### config.mk
export PLATFORM = asap7
export DESIGN_NAME = bcd_countdown_timer
export DESIGN_NICKNAME = d
export VERILOG_FILES = /design/src/rtl/bcd_countdown_timer.sv
export SDC_FILE = /design/constraint.sdc
export NUM_CORES = 1
export LEC_CHECK = 0
export BUFFER_PORTS_ARGS = -buffer_cell BUFx4_ASAP7_75t_R
export CAP_MARGIN = 10
export CORE_MARGIN = 2.5
export CORE_UTILIZATION = 40
export CORNER = WC
export DETAILED_ROUTE_END_ITERATION = 10
export MAX_ROUTING_LAYER = M5
export SYNTH_ARGS = -nofsm -noshare
export SYNTH_HDL_FRONTEND = slang
export SYNTH_SLANG_ARGS = --single-unit
### constraint.sdc
# times in ps, capacitances in fF
create_clock -name clk -period 806 [get_ports clk]
set_input_delay 161.2 -clock clk [delete_from_list [all_inputs] [get_ports clk]]
set_output_delay 161.2 -clock clk [all_outputs]
set_load 0.5 [all_outputs]
### src/rtl/bcd_countdown_timer.sv
// Multi-digit BCD countdown timer with preset editing, run/pause control and expiry flags.
// Drives a seven-segment front end with BCD digits, a blanking mask and status levels/pulses.
module bcd_countdown_timer #(
    parameter int DIGITS   = 4,
    parameter int TICK_DIV = 25_000_000,
    parameter bit WRAP     = 1'b0
) (
    input  logic                clk,
    input  logic                rst_n,
    input  logic                set_mode,
    input  logic                inc,
    input  logic                dec,
    input  logic                sel_left,
    input  logic                sel_right,
    input  logic                start,
    output logic [4*DIGITS-1:0] digits,
    output logic [DIGITS-1:0]   cursor,
    output logic [DIGITS-1:0]   mask,
    output logic                running,
    output logic                expired,
    output logic                done
);

    localparam int             PW        = $clog2(TICK_DIV);
    localparam logic [PW-1:0]  TICK_LAST = PW'(TICK_DIV - 1);

    typedef enum logic [2:0] {S_IDLE, S_SET, S_RUN, S_PAUSE, S_DONE} state_t;

    state_t              state_q, state_d;
    logic [4*DIGITS-1:0] preset_q, preset_d;
    logic [4*DIGITS-1:0] count_q, count_d;
    logic [PW-1:0]       presc_q, presc_d;
    logic [DIGITS-1:0]   cursor_q, cursor_d;
    logic                expired_q, expired_d;
    logic [4*DIGITS-1:0] digits_q, digits_d;
    logic [DIGITS-1:0]   mask_q, mask_d;
    logic                running_q, running_d;
    logic                done_q, done_d;

    logic [4*DIGITS-1:0] preset_edit;
    logic [4*DIGITS-1:0] count_dec;
    logic [DIGITS-1:0]   cursor_left, cursor_right;
    logic [DIGITS-1:0]   lead_nz;
    logic [4*DIGITS-1:0] shown_d;
    logic                tick, dec_zero, count_nz;
    logic                inc_only, dec_only;

    assign inc_only = inc & ~dec;
    assign dec_only = dec & ~inc;

    // Per-digit preset edit; only the digit under the cursor changes, no carry between digits.
    for (genvar gi = 0; gi < DIGITS; gi++) begin : g_edit
        logic [3:0] d, up, dn;
        assign d  = preset_q[4*gi +: 4];
        assign up = (d == 4'd9) ? (WRAP ? 4'd0 : 4'd9) : d + 4'd1;
        assign dn = (d == 4'd0) ? (WRAP ? 4'd9 : 4'd0) : d - 4'd1;
        assign preset_edit[4*gi +: 4] = (cursor_q[gi] && inc_only) ? up :
                                        (cursor_q[gi] && dec_only) ? dn : d;
    end

    always_comb begin : cursor_rotate
        cursor_left  = '0;
        cursor_right = '0;
        for (int i = 0; i < DIGITS; i++) begin
            cursor_left[(i + 1) % DIGITS] = cursor_q[i];
            cursor_right[i]               = cursor_q[(i + 1) % DIGITS];
        end
    end

    always_comb begin : bcd_decrement
        logic borrow;
        count_dec = count_q;
        borrow    = 1'b1;
        for (int i = 0; i < DIGITS; i++) begin
            if (borrow) begin
                if (count_q[4*i +: 4] == 4'd0) begin
                    count_dec[4*i +: 4] = 4'd9;
                end else begin
                    count_dec[4*i +: 4] = count_q[4*i +: 4] - 4'd1;
                    borrow              = 1'b0;
                end
            end
        end
    end

    assign count_nz = |count_q;
    assign tick     = (state_q == S_RUN) && (presc_q == TICK_LAST);
    assign dec_zero = (count_dec == '0);

    always_ff @(posedge clk or negedge rst_n) begin : state_reg
        if (!rst_n) begin
            state_q   <= S_IDLE;
            preset_q  <= '0;
            count_q   <= '0;
            presc_q   <= '0;
            cursor_q  <= DIGITS'(1);
            expired_q <= 1'b0;
            digits_q  <= '0;
            mask_q    <= DIGITS'(1);
            running_q <= 1'b0;
            done_q    <= 1'b0;
        end else begin
            state_q   <= state_d;
            preset_q  <= preset_d;
            count_q   <= count_d;
            presc_q   <= presc_d;
            cursor_q  <= cursor_d;
            expired_q <= expired_d;
            digits_q  <= digits_d;
            mask_q    <= mask_d;
            running_q <= running_d;
            done_q    <= done_d;
        end
    end

    always_comb begin : next_state
        state_d   = state_q;
        preset_d  = preset_q;
        count_d   = count_q;
        presc_d   = presc_q;
        cursor_d  = cursor_q;
        expired_d = 1'b0;
        if (set_mode) begin
            // Entering SET from elsewhere freezes everything; edits start once SET is established.
            state_d = S_SET;
            if (state_q == S_SET) begin
                preset_d = preset_edit;
                if (sel_left && !sel_right) begin
                    cursor_d = cursor_left;
                end else if (sel_right && !sel_left) begin
                    cursor_d = cursor_right;
                end
            end
        end else begin
            unique case (state_q)
                S_SET: begin
                    state_d = S_IDLE;
                    count_d = preset_q;
                    presc_d = '0;
                end
                S_IDLE: begin
                    if (start && count_nz) begin
                        state_d = S_RUN;
                        presc_d = '0;
                    end
                end
                S_RUN: begin
                    presc_d = tick ? '0 : presc_q + PW'(1);
                    if (tick) begin
                        count_d = count_dec;
                    end
                    if (tick && dec_zero) begin
                        state_d   = S_DONE;
                        expired_d = 1'b1;
                    end else if (start) begin
                        state_d = S_PAUSE;
                    end
                end
                S_PAUSE: begin
                    if (start) begin
                        state_d = S_RUN;
                    end
                end
                S_DONE: begin
                    if (start) begin
                        state_d = S_IDLE;
                        count_d = preset_q;
                    end
                end
                default: state_d = S_IDLE;
            endcase
        end
    end

    always_comb begin : outputs
        shown_d   = (state_d == S_SET) ? preset_d : count_d;
        running_d = (state_d == S_RUN);
        done_d    = (state_d == S_DONE);
        digits_d  = shown_d;
        lead_nz   = '0;
        for (int i = DIGITS - 1; i >= 0; i--) begin
            lead_nz[i] = (|shown_d[4*i +: 4]) | ((i < DIGITS - 1) ? lead_nz[(i + 1) % DIGITS] : 1'b0);
        end
        mask_d = (state_d == S_SET) ? '1 : (lead_nz | DIGITS'(1));
    end

    assign digits  = digits_q;
    assign cursor  = cursor_q;
    assign mask    = mask_q;
    assign running = running_q;
    assign expired = expired_q;
    assign done    = done_q;

endmodule

==> results_dict.tcl, run 1 <==
set metrics [dict create \
    final_area_sq_um 94.9 \
    numCtsBuffers 9 \
    insertedDiodeCount 0 \
    core_area_sq_um 209 \
    r2r_slack_ps 126 \
    die_y_um 19.7 \
    root_buffer "BUFx4" \
    dp.cells 839 \
    p_leak_nw 918 \
    finalSetupViolations 0 \
    clkPwrFrac 0.170 \
    hold_buffers 0 \
    first_global_vias 5806 \
    hold_slack_ps 91.7 \
    drv_slew 0 \
    dp_hpwl_mm 1.46 \
    synth_comb_area_leader "compound AO/OA/AOI/OAI gates" \
    worstRegToRegCells 8 \
    grt_max_degree 51 \
    pwr-share-comb 0.432 \
    crit_slowest_cell "DFFASRHQNx1" \
    cts_buffer_depth 2 \
    p_int_w 0.000214 \
    synth_area_sq_um 86.2 \
    routedWlPerCell_um 2.28 \
    cp_cell_sequence "AND5x2 -> AND4x1 -> AO21x1 -> AO211x2 -> OR5x1 -> OR4x1 -> XOR2x2 -> AND2x2" \
    first_pass_iters 4 \
    crit_family "simple AND/OR/NAND/NOR gates" \
    cp.arrival_ps 751 \
    critPathLaunchType "flop" \
    portBuffers 33 \
    clkTransAtPathRegs_ps 40 \
    p_sw_frac 0.409 \
    clk_latency_ps 98 \
    track_usage 0.0790 \
    path_class "reg -> reg" \
    ys_seq_elements 85 \
    wirelength_mm 1.95 \
    hold_viol 0 \
    fin_cells 855 \
    drive_gt1_frac 0.238 \
    cts_resized 0 \
    drt-vias-per-instance 7.63 \
    worstPathMaxFanout 10 \
    multi_input_area_sq_um 46.6 \
    max_slew.worst_pin.slew_ps 251 \
    synth_xor_area_frac 0.0298 \
    tritoncts "done" \
    die_width_um 19.7 \
    yosysUniqueCellTypes 37 \
    synth_compound_area_frac 0.263 \
    skew_ps 7.54 \
    hold_class "reg -> reg" \
    drc_errors 0 \
    cap_violations 0 \
    gp_congestion 0.649 \
    grt_pass1_wl_mm 3.07 \
    seq_area_sq_um 32.2 \
    power.switching_w 0.000149 \
    rsz0062_at_grt "false" \
    synth-adder-area-share 0 \
    synthSimpleGateAreaFrac 0.247 \
    start_util 0.411 \
    vdd_ir_drop_max_uv 945 \
    placed_cell_area_sq_um 93.1 \
    maxSlewHeadroom 0.217 \
    p_seq_frac 0.399 \
    postCtsSetupRepairBufs 0 \
    power_density_mw_per_mm2 3830 \
    rows 53 \
    nFillCells 1102 \
    crit_path_end_kind "flop" \
    vias 6522 \
    fmax_mhz 1470 \
    worstSetupPathDepth 8 \
    ioPinCount 35 \
    max_stage_delay_ps 142 \
    grt-ovfl-total 0 \
    period_share 0.844 \
    finalSetupTns_ps 0 \
    avgSynthCellArea_sq_um 0.131 \
    synth_warnings 1 \
    crit_start "count_q[3]$_DFF_PN0_" \
    ant_nets 0 \
    first_iter_violations 186 \
    r2r-start "count_q[3]$_DFF_PN0_" \
    cts.sinks 85 \
    cts_htree_levels 3 \
    status "finished clean" \
    rr_endpoint "presc_q[17]$_DFFE_PN0P_" \
    critPathRequiredTime_ps 877 \
    fp.dieArea_sq_um 387 \
    synth_seq_area_share 0.374 \
    crit_buf_inv 0 \
    min_period_ps 680 \
    critical_path.endpoint "presc_q[17]$_DFFE_PN0P_" \
    fin_nets 752 \
    synthCells 659 \
    areaGrowthSynthToFinish_pct 10.1 \
]
cell usage after synthesis, drive strengths merged:
library cell	n	area [sq um]
TIEHI	1	0.0437
AND4	11	1.12
AOI211	4	0.700
OR4	22	2.25
AO32	5	0.583
AOI21	15	1.75
OA211	22	2.57
NOR3	1	0.160
AND2	27	2.36
BUF	51	3.75
AO221	6	0.875
OR3	49	4.29
XOR2	11	1.76
NOR2	14	1.22
OA22	5	0.729
AND3	28	2.45
OAI22	10	1.46
AOI221	1	0.204
NAND2	35	3.06
OAI21	31	3.62
OA21	24	2.45
OR2	20	1.75
AO31	2	0.467
OA31	1	0.219
AO211	3	0.700
OR5	11	1.28
AND5	6	0.875
AO22	4	0.525
AO21	60	5.25
INV	82	3.59
NAND3	3	0.481
OA222	1	0.175
XNOR2	5	0.802
DFFASRHQN	85	32.2
AOI22	3	0.437
placed cells by master (no fill, tap or decap), types with 20 or more instances in the layout:
cell	synthesis	final
AND2x2	27	27
TIEHIx1	1	86
BUFx4	0	42
DFFASRHQNx1	85	85
OR2x2	20	20
OR4x1	22	22
OA211x2	22	22
OAI21x1	31	31
AND3x1	28	28
NAND2x1	35	35
OR3x1	49	49
AO21x1	60	60
OA21x2	24	24
INVx1	82	82
sequential cells by signal, summed over array words and instances (netlist names):
| name | cells |
|---|---|
| done | 1 |
| running | 1 |
| cursor | 4 |
| count_q | 16 |
| preset_q | 16 |
| digits | 16 |
| presc_q | 25 |
| state_q | 2 |
| mask | 3 |
| expired | 1 |
power by group through the flow:
stage | combinational [W] | clock, W | sequential (W)
after detailed placement | 0.000157 | 0 | 0.000147
after global routing | 0.000165 | 0.0000662 | 0.000147
after floorplan | 0.000144 | 0 | 0.000130
after global placement | 0.000155 | 0 | 0.000147
after CTS | 0.000157 | 0.0000630 | 0.000144
final | 0.000157 | 0.0000617 | 0.000145
logic make-up after synthesis:
group                     Yosys count
and+or+nand+nor                   227
AOI/OAI and AO/OA                 197
buffers and inverters             133
DFF                                85
xor gates and xnor gates           16
other                               1
layout make-up:
type | instances | area share
inverters | 82 | 0.0378
clock buffers | 12 | 0.0144
tie cells | 86 | 0.0396
well taps | 106 | 0.0326
repair buffers | 40 | 0.0412
flip-flops and latches | 85 | 0.340
clock inverters | 4 | 0.00384
multi-input cells | 440 | 0.491
worst min path at each step:
stage                                start                     end  depth (start not counted)
global route        presc_q[3]$_DFFE_PN0P_  presc_q[3]$_DFFE_PN0P_                          1
global placement    presc_q[3]$_DFFE_PN0P_  presc_q[3]$_DFFE_PN0P_                          1
detailed placement  presc_q[3]$_DFFE_PN0P_  presc_q[3]$_DFFE_PN0P_                          1
CTS                 presc_q[3]$_DFFE_PN0P_  presc_q[3]$_DFFE_PN0P_                          1
finish              presc_q[3]$_DFFE_PN0P_  presc_q[3]$_DFFE_PN0P_                          1
floorplan           presc_q[3]$_DFFE_PN0P_  presc_q[3]$_DFFE_PN0P_                          1
routing by layer:
metal,up-vias,wire (um),global-route usage
M1,2406,-,-
M7,-,0,-
M2,3736,788,0.143
M4,35,176,0.0172
M6,0,0,-
M3,345,949,0.121
M5,0,36,0.0134
per-stage QoR:
| stage | worst slack [ps] | utilization | power [W] |
|---|---|---|---|
| after floorplan | 126 | - | 0.000274 |
| after global placement | 144 | 0.445 | 0.000302 |
| after detailed placement | 139 | 0.445 | 0.000303 |
| after CTS | 130 | 0.453 | 0.000365 |
| after global routing | 111 | 0.453 | 0.000379 |
| final | 126 | 0.453 | 0.000364 |
Note: power is estimated with default switching activity, not from simulation.
==> run 2, diff against run 1 <==
==> constraint.sdc (replaced) <==
# times in ps, capacitances in fF
create_clock -name clk -period 610 [get_ports clk]
set_input_delay 122 -clock clk [delete_from_list [all_inputs] [get_ports clk]]
set_output_delay 122 -clock clk [all_outputs]
set_load 0.5 [all_outputs]
==> run 2 against run 1 <==
  * The flow now finishes with violations (negative setup slack)
  * Combinational power up 52%
  * Critical path depth unchanged
  * Register-to-register slack worse by 130 ps
  * Wire length up 3.5%
  * Critical path type unchanged
  * Largest power group unchanged
==> results_dict.tcl, run 2 (same netlist as run 1, synthesis figures left out) <==
set metrics [dict create \
    status "complete, but fails checks" \
    critPathLaunchType "flop" \
    root_buffer "BUFx4" \
    largest_reg_flops 25 \
    hold_viol 0 \
    top_register "presc_q" \
    max_slew.worst_pin.slew_ps 168 \
    layout_common_cells "86 x TIEHIx1, 85 x DFFASRHQNx1, 82 x INVx1, 63 x BUFx2, 60 x AO21x1" \
    path_class "reg -> reg" \
    grt-ovfl-total 0 \
    cp_cell_sequence "OR5x1 -> OR4x1 -> OR3x2 -> AO21x1 -> AO22x2 -> AO21x1 -> OR5x1 -> OR3x1" \
    numCtsBuffers 9 \
    min_period_ps 612 \
    max_stage_delay_ps 100 \
    core_area_sq_um 209 \
    crit_path_end_kind "flop" \
    worstRegToRegCells 8 \
    maxSlewHeadroom 0.474 \
    layout_commonest_cell "TIEHIx1" \
    vias 6758 \
    rr_endpoint "mask[1]$_DFF_PN0_" \
    fin_nets 814 \
    finalSetupViolations 1 \
    fin_cells 917 \
    cts.sinks 85 \
    gp_congestion 0.672 \
    areaGrowthSynthToFinish_pct 16.1 \
    cap_violations 0 \
    dp.cells 893 \
    skew_ps 7.99 \
    fp.dieArea_sq_um 387 \
    drive_gt1_frac 0.302 \
    placed_cell_area_sq_um 97.4 \
    final_area_sq_um 100 \
    clk_latency_ps 97 \
    first_pass_iters 4 \
    rsz0062_at_grt "true" \
    routedWlPerCell_um 2.20 \
    cts_htree_levels 3 \
    track_usage 0.0813 \
    utilization 0.478 \
    period_share 1.00 \
    critPathRequiredTime_ps 700 \
    die_width_um 19.7 \
    violations "negative setup slack" \
    ant_nets 0 \
    r2r-start "presc_q[1]$_DFFE_PN0P_" \
    clkTransAtPathRegs_ps 40 \
    tritoncts "done" \
    total_power_w 0.000500 \
    first_global_vias 6081 \
    drt-vias-per-instance 7.37 \
    start_util 0.411 \
    drc_errors 0 \
    worstPathMaxFanout 6 \
    power_density_mw_per_mm2 5000 \
    hold_slack_ps 46.7 \
    p_leak_nw 1010 \
    fmax_mhz 1630 \
    cp.arrival_ps 702 \
    hold_class "in -> async" \
    wirelength_mm 2.02 \
    crit_slowest_cell "DFFASRHQNx1" \
    r2r_slack_ps -2 \
    first_iter_violations 198 \
    layout_setup_ws_ps -1.81 \
    grt_max_degree 46 \
    cts_buffer_depth 2 \
    portBuffers 33 \
    die_y_um 19.7 \
    drv_slew 0 \
    insertedDiodeCount 0 \
    rows 53 \
    ioPinCount 35 \
    vdd_ir_drop_max_uv 1660 \
    grt_pass1_wl_mm 3.16 \
    dp_hpwl_mm 1.56 \
]
[run 2: power breakdown]
part,total [W],internal [W],switching (W)
clock network,0.0000839,0.0000375,0.0000464
logic,0.000238,0.000117,0.000121
registers,0.000178,0.000143,0.0000343
total,0.000500,0.000297,0.000202
[run 2: final cells by class]
class                      count  area (sq um)
tie                           86          3.76
multi-input combinational    440          46.9
inverter                      82          3.59
clock buffer                  12          1.47
tap                          106          3.09
sequential                    85          32.2
timing repair buffer         102          8.60
clock inverter                 4         0.350
fill                        1107           109
[run 2: worst max-delay path: cells and delay by family, from the launching register on]
family,cells,cell delay [ps]
compound gates,3,122
flops,1,100
simple gates,5,383
[run 2: per-layer routing]
layer / wire length (um) / vias to the layer above / global-route usage / share of wire
M6: 0 / 0 / - / 0
M3: 1000 / 392 / 0.128 / 0.50
M2: 796 / 3798 / 0.145 / 0.39
M7: 0 / - / - / 0
M4: 180 / 39 / 0.0152 / 0.089
M5: 41 / 0 / 0.0138 / 0.020
M1: - / 2529 / - / -
[run 2: repair_timing]
action | CTS | global route
hold buffers | 0 | 0
resized for setup | 0 | 5
setup buffers | 0 | 8
setup endpoints to repair | 0 | 1
[run 2: worst max-delay path by stage]
stage / to / depth (start not counted) / from / slack (ps)
floorplan: mask[1]$_DFF_PN0_ / 10 / presc_q[0]$_DFFE_PN0P_ / -25
global placement: mask[1]$_DFF_PN0_ / 9 / presc_q[0]$_DFFE_PN0P_ / 23
detailed placement: mask[1]$_DFF_PN0_ / 9 / presc_q[0]$_DFFE_PN0P_ / 13
CTS: mask[1]$_DFF_PN0_ / 9 / presc_q[0]$_DFFE_PN0P_ / 4
global route: mask[1]$_DFF_PN0_ / 8 / presc_q[1]$_DFFE_PN0P_ / -7
finish: mask[1]$_DFF_PN0_ / 8 / presc_q[1]$_DFFE_PN0P_ / -2
[run 2: metrics by stage]
| step | worst slack [ps] | TNS, ps |
|---|---|---|
| 5_1_grt | -7.16 | -7.24 |
| 2_1_floorplan | -25.0 | -43.0 |
| 3_3_place_gp | 23.0 | 0 |
| 4_1_cts | 4.00 | 0 |
| 6_report | -1.81 | -1.81 |
| 3_5_place_dp | 12.7 | 0 |
==> run 3, diff against run 2 <==
--- a/config.mk
+++ b/config.mk
@@ -12,6 +12,7 @@
 export CORNER = WC
 export DETAILED_ROUTE_END_ITERATION = 10
 export MAX_ROUTING_LAYER = M5
+export SETUP_SLACK_MARGIN = 20.0
 export SYNTH_ARGS = -nofsm -noshare
 export SYNTH_HDL_FRONTEND = slang
 export SYNTH_SLANG_ARGS = --single-unit
==> run 3 against run 2 <==
  * Via count grew 0.93%
  * Count of clock-buffer cells in the layout fell by 1
  * First-iteration DRC count shrank 24%
  * Largest cell class unchanged
  * Clock skew rose by 1.4 ps
  * The run now ends clean
  * Highest routed layer unchanged
==> results_dict.tcl, run 3 (same netlist as run 1, synthesis figures left out) <==
set metrics [dict create \
    min_period_ps 592 \
    ant_nets 0 \
    worstRegToRegCells 8 \
    utilization 0.477 \
    grt_max_degree 47 \
    cts.sinks 85 \
    insertedDiodeCount 0 \
    die_y_um 19.7 \
    cp.arrival_ps 683 \
    layout_setup_ws_ps 17.7 \
    clk_latency_ps 99 \
    finalSetupViolations 0 \
    areaGrowthSynthToFinish_pct 16.0 \
    layout_common_cells "86 x TIEHIx1, 85 x DFFASRHQNx1, 81 x INVx1, 60 x AO21x1, 59 x BUFx2" \
    core_area_sq_um 209 \
    hold_viol 0 \
    p_leak_nw 1010 \
    period_share 0.971 \
    clkTransAtPathRegs_ps 45 \
    worstPathMaxFanout 7 \
    first_pass_iters 4 \
    first_global_vias 6110 \
    drive_gt1_frac 0.302 \
    fin_nets 814 \
    gp_congestion 0.697 \
    maxSlewHeadroom 0.416 \
    critPathLaunchType "flop" \
    vdd_ir_drop_max_uv 1520 \
    rsz0062_at_grt "true" \
    place_ws_ps 9.40 \
    die_width_um 19.7 \
    cap_violations 0 \
    drt-vias-per-instance 7.44 \
    portBuffers 33 \
    track_usage 0.0832 \
    cts_htree_levels 3 \
    grt_pass1_wl_mm 3.24 \
    path_class "reg -> reg" \
    status "finished clean" \
    rows 53 \
    largest_reg_flops 25 \
    wirelength_mm 2.07 \
    ioPinCount 35 \
    drv_slew 0 \
    max_slew.worst_pin.slew_ps 187 \
    start_util 0.411 \
    crit_path_end_kind "flop" \
    vias 6821 \
    dp_hpwl_mm 1.56 \
    critPathRequiredTime_ps 701 \
    cts_buffer_depth 2 \
    fp.dieArea_sq_um 387 \
    hold_class "in -> async" \
    grt-ovfl-total 0 \
    total_power_w 0.000499 \
    fmax_mhz 1690 \
    tritoncts "done" \
    numCtsBuffers 9 \
    drc_errors 0 \
    hold_slack_ps 49.6 \
    skew_ps 9.44 \
    finalSetupTns_ps 0 \
    top_register "presc_q" \
    layout_commonest_cell "TIEHIx1" \
    power_density_mw_per_mm2 4990 \
    root_buffer "BUFx4" \
    routedWlPerCell_um 2.26 \
    first_iter_violations 151 \
]
[run 3: final timing paths]
check | start | to | slack, ps
worst max-delay path | presc_q[19]$_DFFE_PN0P_ | mask[1]$_DFF_PN0_ | 18
worst min-delay path | rst_n | digits[3]$_DFF_PN0_ | 50
worst max register to register | presc_q[19]$_DFFE_PN0P_ | mask[1]$_DFF_PN0_ | 18
worst min register to register | count_q[15]$_DFF_PN0_ | count_q[15]$_DFF_PN0_ | 104
max in group asynchronous | rst_n | presc_q[0]$_DFFE_PN0P_ | 415
min in group clk | sel_left | cursor[3]$_DFFE_PN0P_ | 68
[run 3: routing by layer]
layer / vias up / routed length, um / track usage
M2: 3835 / 814 / 0.149
M3: 417 / 1020 / 0.129
M7: - / 0 / -
M4: 40 / 195 / 0.0172
M6: 0 / 0 / -
M5: 0 / 40 / 0.0146
M1: 2529 / - / -
[run 3: power by group]
part	internal, W	total (W)	switching (W)
Sequential	0.000143	0.000180	0.0000364
Clock	0.0000334	0.0000803	0.0000468
Combinational	0.000118	0.000238	0.000120
[run 3: stage by stage]
stage               cell area, sq um  instances
global route                    99.9        917
detailed placement              97.3        892
finish                          99.9        917
floorplan                       90.2        744
global placement                97.3        892
CTS                             99.5        912
[run 3: cell type report]
class	instances	area, sq um
clock buffers	11	1.30
clock inverters	5	0.394
fillers	1078	109
inverters	82	3.60
multi-input cells	440	46.9
flip-flops and latches	85	32.2
well taps	106	3.09
tie cells	86	3.76
repair buffers	102	8.66
[run 3: worst max-delay path, cell delays in order, from the launching register on]
cell	delay [ps]
DFFASRHQNx1	104
OR4x1	68
OR4x1	81
OR3x2	79
AO21x1	42
AO22x1	43
AO21x1	37
OR5x1	79
OR3x1	49
[run 3: repair_timing]
action                     4_1_cts  5_1_grt
hold buffers                     0        0
setup buffers                    4        5
setup endpoints to repair        2        2
resized for setup                3        4
pin swaps                        3        3
hold endpoints to repair         0        0
